[config.mk]
export PLATFORM = ihp-sg13g2
export DESIGN_NAME = csr_exe
export DESIGN_NICKNAME = d
export VERILOG_FILES = /design/src/rtl/csr_exe.sv
export SDC_FILE = /design/constraint.sdc
export NUM_CORES = 1
export LEC_CHECK = 0
export BUFFER_PORTS_ARGS = -buffer_cell sg13g2_buf_2
export CORE_MARGIN = 30
export CORE_UTILIZATION = 44
export CTS_CLUSTER_SIZE = 5
export DETAILED_ROUTE_END_ITERATION = 8
export HOLD_SLACK_MARGIN = 0.08
export PLACE_DENSITY = 0.81
export SETUP_SLACK_MARGIN = 0.4
export SYNTH_ARGS = -nofsm -noshare
export SYNTH_HDL_FRONTEND = slang
export SYNTH_SLANG_ARGS = --single-unit
[constraint.sdc]
create_clock -name clk -period 2 [get_ports clk]
set_input_delay 0.4 -clock clk [delete_from_list [all_inputs] [get_ports clk]]
set_output_delay 0.4 -clock clk [all_outputs]
set_load 0.02 [all_outputs]
[src/rtl/csr_exe.sv]
// CSR execution unit. Holds a single CSR instruction until it reaches the ROB
// head, then does one atomic read-modify-write on the CSR file and returns
// the old value (or an illegal-instruction exception) to writeback.
module csr_exe #(
  parameter int DATA     = 32,
  parameter int CSR_ADDR = 12,
  parameter int ROB      = 5
) (
  input  logic                clk,
  input  logic                reset,
  input  logic                in_valid,
  output logic                in_ready,
  input  logic [1:0]          in_op,
  input  logic [CSR_ADDR-1:0] in_addr,
  input  logic [DATA-1:0]     in_src,
  input  logic                in_src_zero,
  input  logic [ROB-1:0]      in_rob_id,
  input  logic                commit_ok,
  input  logic                flush,
  output logic [CSR_ADDR-1:0] csr_rd_addr,
  input  logic [DATA-1:0]     csr_rd_data,
  input  logic                csr_rd_err,
  output logic                csr_we,
  output logic [CSR_ADDR-1:0] csr_wr_addr,
  output logic [DATA-1:0]     csr_wr_data,
  output logic                wb_valid,
  input  logic                wb_ready,
  output logic [DATA-1:0]     wb_data,
  output logic [ROB-1:0]      wb_rob_id,
  output logic                wb_exc
);

  localparam logic [2:0] S_IDLE  = 3'd0;
  localparam logic [2:0] S_WAIT  = 3'd1;
  localparam logic [2:0] S_READ  = 3'd2;
  localparam logic [2:0] S_WRITE = 3'd3;
  localparam logic [2:0] S_RESP  = 3'd4;

  localparam logic [1:0] OP_RW = 2'b01;
  localparam logic [1:0] OP_RS = 2'b10;
  localparam logic [1:0] OP_RC = 2'b11;

  logic [2:0]          state;
  logic [1:0]          op_q;
  logic [CSR_ADDR-1:0] addr_q;
  logic [DATA-1:0]     src_q;
  logic                src_zero_q;
  logic [ROB-1:0]      rob_q;
  logic [DATA-1:0]     old_q;
  logic                exc_q;

  logic                rd_fault;
  logic                need_wr;

  // New CSR value from the captured old value and the source operand.
  function automatic logic [DATA-1:0] rmw_data(input logic [1:0]      op,
                                               input logic [DATA-1:0] old,
                                               input logic [DATA-1:0] src);
    logic [DATA-1:0] res;
    case (op)
      OP_RW:   res = src;
      OP_RS:   res = old | src;
      OP_RC:   res = old & ~src;
      default: res = old;
    endcase
    return res;
  endfunction

  // Fault and write-needed decisions made while the CSR file is being read.
  // RS/RC with a zero operand must not write (no side effects on read-only CSRs).
  always_comb begin
    rd_fault = csr_rd_err | (op_q == 2'b00);
    need_wr  = (op_q == OP_RW) | ~src_zero_q;
  end

  // Sequencer and operand/result registers; a reset drops any op in flight.
  always_ff @(posedge clk or posedge reset) begin
    if (reset) begin
      state      <= S_IDLE;
      op_q       <= '0;
      addr_q     <= '0;
      src_q      <= '0;
      src_zero_q <= 1'b0;
      rob_q      <= '0;
      old_q      <= '0;
      exc_q      <= 1'b0;
    end else begin
      case (state)
        S_IDLE: begin
          if (in_valid) begin
            op_q       <= in_op;
            addr_q     <= in_addr;
            src_q      <= in_src;
            src_zero_q <= in_src_zero;
            rob_q      <= in_rob_id;
            state      <= S_WAIT;
          end
        end
        S_WAIT: begin
          if (flush)          state <= S_IDLE;
          else if (commit_ok) state <= S_READ;
        end
        S_READ: begin
          if (flush) begin
            state <= S_IDLE;
          end else if (rd_fault) begin
            old_q <= '0;
            exc_q <= 1'b1;
            state <= S_RESP;
          end else begin
            old_q <= csr_rd_data;
            exc_q <= 1'b0;
            state <= need_wr ? S_WRITE : S_RESP;
          end
        end
        S_WRITE: state <= S_RESP;
        S_RESP: begin
          if (wb_ready) state <= S_IDLE;
        end
        default: state <= S_IDLE;
      endcase
    end
  end

  // Outputs decoded from state and driven straight from the held registers.
  always_comb begin
    in_ready    = (state == S_IDLE);
    csr_rd_addr = addr_q;
    csr_we      = (state == S_WRITE);
    csr_wr_addr = addr_q;
    csr_wr_data = rmw_data(op_q, old_q, src_q);
    wb_valid    = (state == S_RESP);
    wb_data     = old_q;
    wb_rob_id   = rob_q;
    wb_exc      = exc_q & (state == S_RESP);
  end

endmodule
======== Yosys cells after proc, flatten, opt, wreduce, memory -nomap -nowiden ========
Cells that the tools add are included.
operators by class
  add/subtract/negate cells ............... 0
  $mul .................................... 0
  div/mod/pow operators ................... 0
  order comparisons ....................... 0
  eq/ne operators ......................... 10
  shifts and indexed selects .............. 0
  mux-type cells .......................... 11
  bitwise gates (word level) .............. 8
  reduce and logical (&&, ||, !) cells .... 5
operators by type and width
  cell                                                   number
  case mux 32 bit (3 select lines)                       1
  bitwise AND 32 bit                                     1
  2-to-1 mux 32 bit                                      1
  NOT 32 bit                                             1
  OR 32 bit                                              1
  2-to-1 mux 3 bit                                       7
  case mux 3 bit (5 select lines)                        1
  == test 3 x 2 -> 1 bit, second input constant          2
  == test 2 bit, second input constant                   2
  AND reduction 2 bit                                    2
  == test 3 x 1 -> 1 bit, second input constant          1
  == test 3 bit, second input constant                   1
  zero test 3 bit                                        1
  inequality test 3 bit, second input constant           1
  AND reduction 3 bit                                    1
  == test 2 x 1 -> 1 bit, second input constant          1
  zero test 2 bit                                        1
  inequality test 2 x 1 -> 1 bit, second input constant  1
  inequality test 2 bit, second input constant           1
  NOT 1 bit                                              2
  OR 1 bit                                               2
  bitwise AND 1 bit                                      1
  2-to-1 mux 1 bit                                       1
word-level totals
  register bits ........................... 88
  bits in latches ......................... 0
  RAM bits ................................ 0
  ROM bits ................................ 0
  input bits .............................. 91
  output and inout bits ................... 97
  logic and storage cells ................. 42
  memories kept ........................... 0

======== Longest topological paths before layout ========
Gate-level depths: netlist of run 1.
  depth after elaboration ................. 6
  depth in mapped cells ................... 6
  mapped depth without buffers ............ 4

======== Worst setup path after synthesis of run 1 ========
Ideal clock, no wire load.
  path type ............................... reg-to-output
  from .................................... register op_q[0]
  to ...................................... output csr_wr_data[10]
  arrival ................................. 811 ps
  required time ........................... 1,600 ps
  setup slack ............................. 789 ps
  stages on the path, launching flop included .. 6
  buffers on the path ..................... 2
  cell sequence ........................... dfrbpq_1 > buf_1 > xor2_1 > buf_1 > a22oi_1 > inv_1
on the way
  word-level cells in the longest chain between the ends .. 2
  elaborated cells between the ends (all ways) .. 4
  those cells by class .................... 3 x eq/ne; 1 x mux
ends and longest elaborated chain
  item                                                     RTL line  text
  from (decl)                                              44        logic [1:0] op_q;
  from (signal assigned)                                   91        op_q <= in_op;
  == test 2 bit or == test 2 x 1 -> 1 bit (tied branches)  60        case (op)
  case mux 32 bit (3 select lines) (*)                     60
  to (decl)                                                25        output logic [DATA-1:0] csr_wr_data,
Every way passes the cells marked *; elsewhere a longest branch is shown, timed or not.

======== Worst setup path after layout of run 1 ========
  from .................................... register op_q[1]
  to ...................................... output csr_wr_data[17]
Same word-level chain as after synthesis.

==> results of run 1 <==
what timing repair did:
action	CTS	global route
hold buffers	0	0
setup buffers	4	0
pin swaps	1	3
endpoints found under the setup margin	28	37
resized for setup	19	21
synthesized netlist by cell type:
library cell     instances
sg13g2_dfrbpq_1         88
sg13g2_mux2_1           52
sg13g2_inv_1            39
sg13g2_o21ai_1          35
sg13g2_nor2b_1          33
sg13g2_a21o_1           32
sg13g2_a22oi_1          31
sg13g2_buf_1            31
sg13g2_a21oi_1           4
sg13g2_buf_2             4
sg13g2_nand2_1           3
sg13g2_nor3_1            3
sg13g2_and3_1            2
sg13g2_nand2b_1          2
sg13g2_nor2_1            2
sg13g2_and2_1            1
sg13g2_nand3_1           1
sg13g2_nand3b_1          1
sg13g2_nor3_2            1
sg13g2_or2_1             1
sg13g2_xnor2_1           1
sg13g2_xor2_1            1
kinds of logic (layout without fill, tap and decap cells):
kind of cell / Yosys count / after routing / share of synthesized area
AOI/OAI and AO/OA: 102 / 102 / 0.1499
DFF: 88 / 88 / 0.5892
buffers and inverters: 74 / 303 / 0.06473
muxes: 52 / 52 / 0.1290
and+or+nand+nor: 50 / 50 / 0.06324
xor gates and xnor gates: 2 / 2 / 0.003968
power breakdown:
group / internal, mW / switching [mW] / total, mW
combinational: 1.85 / 1.87 / 3.72
sequential: 3.49 / 0.403 / 3.89
clock: 0.615 / 0.441 / 1.06
total: 5.95 / 2.71 / 8.67
registers in the layout (all words and copies together) (netlist names):
name	count
op_q	2
state	3
exc_q	1
wb_data	32
csr_rd_addr	12
src_q	32
src_zero_q	1
wb_rob_id	5
how the worst max path moves through the flow:
| stage | startpoint | endpoint | cells after the start |
|---|---|---|---|
| after floorplan | reset | csr_rd_addr[0] | 1 |
| after global placement | flush | wb_data[2] | 5 |
| after detailed placement | flush | wb_data[28] | 5 |
| after CTS | op_q[1] | csr_wr_data[19] | 6 |
| after global routing | op_q[1] | csr_wr_data[22] | 6 |
| final | op_q[1] | csr_wr_data[17] | 6 |
layout make-up:
| cell class | count | area, um^2 | area share |
|---|---|---|---|
| Sequential cell | 88 | 4315 | 0.4371 |
| Timing Repair Buffer | 239 | 2368 | 0.2399 |
| Clock buffer | 17 | 391.9 | 0.03971 |
| Multi-Input combinational cell | 206 | 2533 | 0.2566 |
| Clock inverter | 8 | 43.55 | 0.004412 |
| Inverter | 39 | 219.5 | 0.02224 |
routing by layer:
layer	up-vias	part of all wire
Metal1	1771	-
Metal2	1563	0.53
Metal3	50	0.45
Metal4	0	0.019
Metal5	-	0
critical path: cells and delay by family, from the launching register on:
family / cells / cell delay, ns
AO/OA/AOI/OAI: 2 / 0.22
flip-flops: 1 / 0.21
buffers and inverters: 4 / 0.39
layout by cell type (no fill, tap or decap), types with 2 or more instances in the layout:
master,netlist,routed
sg13g2_buf_2,4,185
sg13g2_dfrbpq_1,88,86
sg13g2_mux2_1,52,52
sg13g2_inv_1,39,45
sg13g2_buf_1,31,36
sg13g2_o21ai_1,35,35
sg13g2_nor2b_1,33,33
sg13g2_a21o_1,32,32
sg13g2_a22oi_1,31,31
sg13g2_buf_8,0,31
sg13g2_a21oi_1,4,4
sg13g2_nand2_1,3,3
sg13g2_nor3_1,3,3
sg13g2_buf_4,0,3
sg13g2_nand2b_1,2,2
sg13g2_nor2_1,2,2
sg13g2_dfrbpq_2,0,2
per-stage QoR:
step                cells  utilization  total power, mW
global placement      568       0.5518            7.086
finish                597       0.5970            8.668
global route          597       0.5970            9.113
detailed placement    568       0.5518            7.175
floorplan             368            -            5.768
CTS                   597       0.5847            8.374
==> reports/summary.md, run 1 <==
Synthesis
* flops & latches, synth: 88
* Gate Count Post-Synth: 368
* Avg Cell Area, Syn: 19.88 um^2
* synthesis warning total: 1
* post-synthesis sequential area ratio: 0.5892
* library cell occupying the most area in the post-synthesis netlist: sg13g2_dfrbpq_1
* cells taking the most area after synthesis: sg13g2_dfrbpq_1 (59%), sg13g2_mux2_1 (13%), sg13g2_a21o_1 (5.6%)
* Syn Std Cell Area: 7317 um^2
* Distinct cells, synth: 22
* number of nets in the synthesized netlist: 459
* top cell type's share of synthesized area: 0.5892

Timing
* pins over their slew limit: 0
* final clock period utilization by the worst path: 0.7743
* RSZ-0062 raised after global routing: true
* minimum clock period: 1.549 ns
* worst hold slack across all endpoints: 0.2503 ns
* Rel. slew slack: 0.8956
* setup tns final: 0 ns
* number of max-fanout violations in the final report: 1
* Achievable Freq: 645.8 MHz
* maximum clock skew at final layout: 0.002690 ns
* number of endpoints with negative hold slack in the final report: 0
* slew at the pin closest to its max-slew limit: 0.2617 ns
* Setup Viol. Count Final: 0
* Final WS setup: 0.4515 ns

CTS
* Clock Latency Late Sink: 0.33 ns
* register clock-pin slew on the reported worst setup and hold paths: 0.04 ns
* Max Root-Sink Buffers: 2
* TritonCTS clock tree: done
* total clock buffers created by CTS: 17
* Root Driver: sg13g2_buf_4
* number of clock sinks seen by CTS: 88
* H-tree depth: 4

Setup path
* worst r2r dst: wb_data[28]
* worst path required time: 1.60 ns
* signal arrival time at the worst endpoint: 1.15 ns
* cells along the critical path: inv_4 -> buf_1 -> o21ai_1 -> a22oi_1 -> inv_1 -> buf_8
* critical path class: reg -> out
* slowest stage delay, CP: 0.21 ns
* launch point of the worst reg-to-reg path: state[1]
* Reg2Reg Depth: 5
* worst-path maximum fanout: 8
* setup slack, reg-to-reg: 0.58 ns
* Crit. End Element: output port
* element type at the critical path start: flip-flop
* crit path max-delay cell type: sg13g2_dfrbpq_2

Die
* area of the placeable core: 16,530 um^2
* width of the die: 189.0 um
* Die Outline Area: 35,710 um^2
* std cell rows: 34
* starting utilization of the core area: 0.4426
* IO Pins: 188
* die height: 189.0 um
* n_taps: 0

Hold path
* origin of the worst min-delay path: csr_rd_data[25]
* Hold Path Class: in -> reg
* worst hold endpoint: wb_data[25]
* cell depth of the worst min-delay path: 2

Routing
* number of vias per cell: 5.668
* DRC violations left: 0
* wl on Metal2: 10.70 mm
* Metal3 WL: 8.954 mm
* wirelength, routed: 20.04 mm
* via count: 3,384
* drt first-iter violations: 160
* detail-routed net length per standard cell: 33.57 um
* length of routed Metal4 wiring: 388 um
* count of antenna-violating nets left after detailed routing: 0
* first drt pass iteration count: 4

Finish
* final standard cell area without fillers: 9870 um^2
* number of antenna cells inserted: 0
* number of nets in the layout: 682
* signed area change from the synthesized netlist to the final layout: 34.89%
* Filler Cell Count: 837
* layout cell share with drive strength beyond 1: 0.3786

Job
* max-cap check violation count: 0

Global route
* largest net degree at the start of global routing: 17
* number of antenna violations at the first check in global routing: 0
* global-route wire length before repair: 28.62 mm
* vias in the first global route: 3,632
* GR Layer Usage Metal3: 0.1185
* Metal4 Usage GRT: 0.002220
* Metal2 usage in global routing: 0.1801
* residual overflow from global routing: 0
* GRT Overall Usage: 0.07350
* layer with the highest usage: Metal2

Placement
* final weighted congestion in routability-driven placement: 0.5882
* placed wire-length estimate: 16.54 mm
* DP Area: 9123 um^2
* worst setup slack before clock tree synthesis: 0.3988 ns
* number of buffer cells added on primary ports: 187

Outcome
* failing checks: fanout limit
* result of the run: finished with violations

Power and ir drop
* static leakage power: 497.8 nW
* cell area power density: 878.2 nW/um^2
* maximum VDD drop: 0.009631 V

No activity file was read; power rests on OpenSTA's default activity.
==> run 2, diff against run 1 <==
- ABC_AREA: default -> 1
- CORE_UTILIZATION: 44 -> 50
- PLACE_DENSITY: 0.81 -> 0.86
- clock period: 2 -> 1.5 ns (I/O delays scaled with it)
==> run 2 against run 1 <==
  * The run still ends with fanout limit unresolved
  * Final area is 15% higher
  * Global-route usage grew 1.6 points
  * Final cell count grew 31%
  * Via count rose by 33%
  * Critical path depth is 1 higher
  * Clock power increased by 35%
==> reports/summary.md, run 2 <==
Outcome
* result of the run: finished with violations
* failing checks: fanout limit

Setup path
* setup slack, reg-to-reg: 0.28 ns, -0.30 ns
* Most Frequent Cell on Critical Path: sg13g2_buf_8
* cells along the critical path: buf_8 -> buf_8 -> buf_8 -> nand2_1 -> nand3_1 -> o21ai_1 -> buf_2
* launch point of the worst reg-to-reg path: state[2]
* signal arrival time at the worst endpoint: 1.17 ns, +0.02 ns
* Crit. End Element: output port
* crit path max-delay cell type: sg13g2_dfrbpq_2
* slowest stage delay, CP: 0.22 ns, about the same
* worst-path maximum fanout: 6, -2
* worst path required time: 1.20 ns, -0.40 ns
* element type at the critical path start: flip-flop
* Setup crit start: op_q[1]
* critical path class: reg -> out

Synthesis
* synthesis warning total: 1, unchanged
* Gate Count Post-Synth: 476, +29%
* post-synthesis sequential area ratio: 0.5680, -0.02122
* dominant synthesized flop cell: sg13g2_dfrbpq_1
* number of nets in the synthesized netlist: 567, +24%
* leading cell type by number of instances after synthesis: sg13g2_dfrbpq_1
* Syn Std Cell Area: 7590 um^2, +3.7%
* Distinct cells, synth: 22, unchanged
* commonest cells in the netlist: sg13g2_dfrbpq_1 (88), sg13g2_nand2_1 (73), sg13g2_inv_1 (71)
* cells taking the most area after synthesis: sg13g2_dfrbpq_1 (57%), sg13g2_o21ai_1 (7.7%), sg13g2_nand2_1 (7.0%)
* Avg Cell Area, Syn: 15.94 um^2, -20%
* top cell type's share of synthesized area: 0.5680, -0.02122
* flops & latches, synth: 88, unchanged
* library cell occupying the most area in the post-synthesis netlist: sg13g2_dfrbpq_1

Routing
* wirelength, routed: 24.37 mm, +22%
* first drt pass iteration count: 5, +1
* detail-routed net length per standard cell: 31.08 um, -7.4%
* count of antenna-violating nets left after detailed routing: 0, unchanged
* via count: 4,496, +33%
* number of vias per cell: 5.735, +1.2%
* drt first-iter violations: 255, +59%
* DRC violations left: 0, unchanged

Placement
* number of buffer cells added on primary ports: 187, unchanged
* number of cells after detailed placement: 689, +21%
* worst setup slack before clock tree synthesis: 0.1412 ns, -0.2576 ns
* final weighted congestion in routability-driven placement: 0.5977, +1.6%
* placed wire-length estimate: 17.82 mm, +7.7%
* DP Area: 9437 um^2, +3.4%

Timing
* number of max-fanout violations in the final report: 1, unchanged
* Final WS setup: 0.03070 ns, -0.4208 ns
* final clock period utilization by the worst path: 0.9795
* slew at the pin closest to its max-slew limit: 0.2451 ns, -0.01655 ns
* Rel. slew slack: 0.9022, +0.006599
* setup tns final: 0 ns, unchanged
* maximum clock skew at final layout: 0.005114 ns, +0.002424 ns
* RSZ-0062 raised after global routing: true
* minimum clock period: 1.469 ns
* Achievable Freq: 680.6 MHz
* Setup Viol. Count Final: 0, unchanged
* pins over their slew limit: 0, unchanged
* number of endpoints with negative hold slack in the final report: 0, unchanged

Die
* width of the die: 183.2 um, -3.0%
* starting utilization of the core area: 0.5106, +0.06802
* Die Outline Area: 33,560 um^2, -6.0%
* n_taps: 0, unchanged
* IO Pins: 188, unchanged
* die height: 183.2 um, -3.0%
* std cell rows: 32, -5.9%
* area of the placeable core: 14,860 um^2, -10%

Power and ir drop
* cell area power density: 1130 nW/um^2, +29%
* static leakage power: 329.6 nW, -34%
* maximum VDD drop: 0.03066 V, +220%

CTS
* total clock buffers created by CTS: 17, unchanged
* TritonCTS clock tree: done
* Root Driver: sg13g2_buf_4
* H-tree depth: 4, unchanged
* Clock Latency Late Sink: 0.33 ns, about the same
* register clock-pin slew on the reported worst setup and hold paths: 0.03 ns, about the same
* Max Root-Sink Buffers: 2, unchanged
* number of clock sinks seen by CTS: 88, unchanged

Hold path
* origin of the worst min-delay path: csr_rd_data[25]
* Hold Path Class: in -> reg

Finish
* layout cell share with drive strength beyond 1: 0.3890, +0.01047
* final standard cell area without fillers: 11,370 um^2, +15%
* signed area change from the synthesized netlist to the final layout: 49.82%
* number of antenna cells inserted: 0, unchanged
* highest-count cells in the layout ignoring fill and taps: sg13g2_buf_2 (206), sg13g2_dfrbpq_1 (83), sg13g2_inv_1 (76)
* commonest non-fill, non-tap cell in the layout: sg13g2_buf_2
* Filler Cell Count: 591, -29%
* final instance count without filler cells: 784, +31%
* number of nets in the layout: 869, +27%

Job
* max-cap check violation count: 0, unchanged

Global route
* number of antenna violations at the first check in global routing: 0, unchanged
* residual overflow from global routing: 0, unchanged
* largest net degree at the start of global routing: 17, unchanged
* vias in the first global route: 4,319, +19%
* global-route wire length before repair: 33.03 mm, +15%
* GRT Overall Usage: 0.08916, +0.01567

## run 2: cell count changes after synthesis, sizes merged, moves of 32 or more
cell,previous run,this run
a21o,32,0
mux2,52,19
nor2,2,41
nand2,3,76
inv,39,73
nand3,1,33
## run 2: cell families after synthesis
logic type      count (synthesis)  share of synthesized area
simple gates                  158                     0.1647
flops                          88                     0.5680
compound gates                100                     0.1198
buf+inv                       110                     0.1002
mux                            19                    0.04542
xor+xnor                        1                   0.001913
## run 2: metal layers
metal,wire [um],vias up,GRT usage,share of wire
Metal1,-,2200,-,-
Metal4,1388,0,0.005543,0.057
Metal5,0,-,0,0
Metal3,9568,189,0.1289,0.39
Metal2,13410,2107,0.2347,0.55
## run 2: where the power goes
group / internal, mW / switching, mW
clock network: 0.820 / 0.612
logic: 2.84 / 3.36
registers: 4.69 / 0.537
## run 2: repair_timing
item	CTS	global route
hold buffers	0	0
setup buffers	39	31
setup endpoints to repair	92	104
resized for setup	37	107
hold endpoints to repair	0	0
pin swaps	9	34
## run 2: cell type report
class                           count  area (um^2)  share of cell area
Sequential cell                    88         4320              0.3799
Timing Repair Buffer              320         3573              0.3142
Multi-Input combinational cell    278         2615              0.2299
Inverter                           73        428.2             0.03766
Clock buffer                       17        391.9             0.03447
Clock inverter                      8        43.55            0.003830
## run 2: final timing paths
check	endpoint	depth (start not counted)
hold / removal	wb_data[25]	3
max in group asynchronous	src_q[14]	4
min in group asynchronous	src_q[3]	2
setup reg to reg	state[2]	14
hold reg to reg	wb_data[6]	2
setup / recovery	csr_wr_data[10]	7
## run 2: critical path, delay by kind of cell, from the launching register on
kind	cells	cell delay [ns]
buf+inv	4	0.38
flops	1	0.22
simple gates	2	0.17
compound gates	1	0.07
## run 2: per-stage QoR
stage | utilization | total power, mW | hold slack (ns)
after global routing | 0.7650 | 13.47 | 0.1116
final | 0.7650 | 12.85 | 0.1320
after global placement | 0.6349 | 9.817 | 0.2900
after detailed placement | 0.6349 | 10.01 | 0.2947
after floorplan | - | 7.887 | 0.2802
after CTS | 0.6970 | 11.95 | 0.1176
==> run 3, diff against run 2 <==
- PLACE_DENSITY: 0.86 -> default
- PLACE_DENSITY_LB_ADDON: default -> 0.12
==> run 3 against run 2 <==
  * The run still ends with fanout limit unresolved
  * First-iteration DRC count shrank 29%
  * Maximum frequency grew 3.8%
  * Hold slack gained 0.0041 ns
  * Non-clock buffer count shrank 45
  * Final area shrank 6.0%
  * Worst setup slack gained 0.054 ns
  * Clock power is essentially flat
  * Die area is the same
  * Clock-buffer cell count is the same
  * Via count shrank 11%
  * Power shrank 4.2%
  * Largest cell class unchanged
==> reports/summary.md, run 3 (synthesis results as in run 2) <==
Finish
* Filler Cell Count: 719, +22%
* commonest non-fill, non-tap cell in the layout: sg13g2_buf_2
* number of nets in the layout: 824, -5.2%
* final core utilization: 0.7192, -0.04578
* number of antenna cells inserted: 0, unchanged
* total area of multi-input combinational cells: 2596 um^2, -0.69%
* final instance count without filler cells: 739, -5.7%
* highest-count cells in the layout ignoring fill and taps: sg13g2_buf_2 (199), sg13g2_dfrbpq_1 (83), sg13g2_inv_1 (77)
* register area: 4320 um^2, unchanged
* layout cell share with drive strength beyond 1: 0.3762, -0.01285
* signed area change from the synthesized netlist to the final layout: 40.86%

Outcome
* result of the run: finished with violations
* failing checks: fanout limit

Global route
* GRT Overall Usage: 0.08068, -0.008481
* global-route wire length before repair: 29.93 mm, -9.4%
* vias in the first global route: 4,142, -4.1%
* number of antenna violations at the first check in global routing: 0, unchanged
* residual overflow from global routing: 0, unchanged
* largest net degree at the start of global routing: 17, unchanged

Setup path
* launch point of the worst reg-to-reg path: state[1]
* signal arrival time at the worst endpoint: 1.11 ns, -0.06 ns
* critical path class: reg -> out
* Crit. End Element: output port
* worst path required time: 1.20 ns, about the same
* element type at the critical path start: flip-flop
* worst-path maximum fanout: 7, +1
* Setup crit start: op_q[0]

CTS
* number of clock sinks seen by CTS: 88, unchanged
* Root Driver: sg13g2_buf_4
* H-tree depth: 4, unchanged
* total clock buffers created by CTS: 17, unchanged
* register clock-pin slew on the reported worst setup and hold paths: 0.04 ns, about the same
* hold_buf cts: 0, unchanged
* Max Root-Sink Buffers: 2, unchanged
* Clock Latency Late Sink: 0.34 ns, about the same
* TritonCTS clock tree: done

Timing
* number of endpoints with negative hold slack in the final report: 0, unchanged
* pins over their slew limit: 0, unchanged
* Achievable Freq: 706.8 MHz, +3.8%
* Final WS setup: 0.08508 ns, +0.05438 ns
* Rel. slew slack: 0.9115, +0.009239
* setup tns final: 0 ns, unchanged
* RSZ-0062 raised after global routing: true
* slew at the pin closest to its max-slew limit: 0.2219 ns, -0.02317 ns
* final clock period utilization by the worst path: 0.9433, -0.03626
* minimum clock period: 1.415 ns, -0.05438 ns
* number of max-fanout violations in the final report: 1, unchanged
* Setup Viol. Count Final: 0, unchanged
* maximum clock skew at final layout: 0.004406 ns, -0.0007082 ns

Placement
* number of cells after detailed placement: 684, -0.73%
* number of buffer cells added on primary ports: 187, unchanged
* worst setup slack before clock tree synthesis: 0.2306 ns, +0.08943 ns
* placed wire-length estimate: 17.21 mm, -3.4%
* final weighted congestion in routability-driven placement: 0.5934, -0.72%

Power and ir drop
* internal power: 8.107 mW, -2.8%
* combinational share of power: 0.466, -0.016
* Seq pwr share: 0.419, +0.013
* maximum VDD drop: 0.01608 V, -48%
* power spent charging and discharging nets: 4.201 mW, -6.8%
* cell area power density: 1151 nW/um^2, +1.9%
* static leakage power: 340.8 nW, +3.4%
* Final Power: 12.31 mW, -4.2%
* clock share of power: 0.115, +0.004
* Sw Share: 0.3413, -0.009485

Routing
* count of antenna-violating nets left after detailed routing: 0, unchanged
* first drt pass iteration count: 4, -1
* DRC violations left: 0, unchanged
* drt first-iter violations: 182, -29%
* wirelength, routed: 21.48 mm, -12%
* via count: 4,002, -11%
* detail-routed net length per standard cell: 29.07 um, -6.5%
* number of vias per cell: 5.415, -5.6%

Die
* n_taps: 0, unchanged
* std cell rows: 32, unchanged
* Die Outline Area: 33,560 um^2, unchanged
* width of the die: 183.2 um, unchanged
* starting utilization of the core area: 0.5106, unchanged
* area of the placeable core: 14,860 um^2, unchanged
* IO Pins: 188, unchanged
* die height: 183.2 um, unchanged

Job
* max-cap check violation count: 0, unchanged

Hold path
* origin of the worst min-delay path: in_src[28]
* Hold Path Class: in -> reg

## run 3: changes by cell type in the layout (fill, tap and decap cells not counted), moves of 3 or more
cell / change
sg13g2_buf_1: -26
sg13g2_nor2_2: +7
sg13g2_nor2_1: -7
sg13g2_buf_8: -11
sg13g2_buf_2: -7
sg13g2_buf_16: -4
sg13g2_nand2_1: +15
sg13g2_buf_4: +3
sg13g2_nand2_2: -15
## run 3: area by class of cell
type                            count  share of cell area
Sequential cell                    88              0.4041
Inverter                           73             0.03887
Clock buffer                       17             0.03666
Multi-Input combinational cell    278              0.2429
Clock inverter                      8            0.004073
Timing Repair Buffer              275              0.2734
## run 3: what timing repair did
action                                  4_1_cts  5_1_grt
pin swaps                                     8       13
endpoints found under the setup margin      102      105
hold endpoints to repair                      0        0
setup buffers                                15       15
gates resized for setup                      46       57
## run 3: critical path, stage by stage (launching register included)
cell and delay, ns:
sg13g2_dfrbpq_2 0.19, sg13g2_buf_4 0.08, sg13g2_nand2_2 0.05, sg13g2_buf_8 0.09, sg13g2_buf_16 0.07, sg13g2_nand3_1 0.08, sg13g2_o21ai_1 0.07, sg13g2_buf_2 0.13
## run 3: per-stage QoR
step | hold WS [ns] | instance area [um^2]
CTS | 0.1269 | 10140
global route | 0.1050 | 10690
finish | 0.1361 | 10690
detailed placement | 0.2946 | 9382
floorplan | 0.2802 | 7595
global placement | 0.2925 | 9382
## run 3: final timing paths
path | slack, ns | cells past startpoint | end
worst min register to register | 0.31 | 2 | wb_data[0]
worst max-delay path | 0.09 | 7 | csr_wr_data[29]
max in group asynchronous | 0.81 | 4 | csr_rd_addr[8]
min in group asynchronous | 0.19 | 2 | wb_rob_id[0]
worst min-delay path | 0.14 | 3 | src_q[28]
worst max register to register | 0.40 | 8 | wb_rob_id[2]
## run 3: layer usage
layer | wire length, um | vias up | global-route usage
Metal5 | 2 | - | 0
Metal1 | - | 2106 | -
Metal3 | 9341 | 78 | 0.1300
Metal2 | 11850 | 1816 | 0.2003
Metal4 | 294 | 2 | 0
## run 3: power groups by stage
stage / combinational (mW) / sequential (mW) / clock, mW
after floorplan: 2.51 / 5.38 / 0
after global placement: 4.68 / 5.15 / 0
after detailed placement: 4.75 / 5.18 / 0
after CTS: 5.15 / 5.16 / 1.44
after global routing: 6.17 / 5.24 / 1.53
final: 5.73 / 5.16 / 1.42
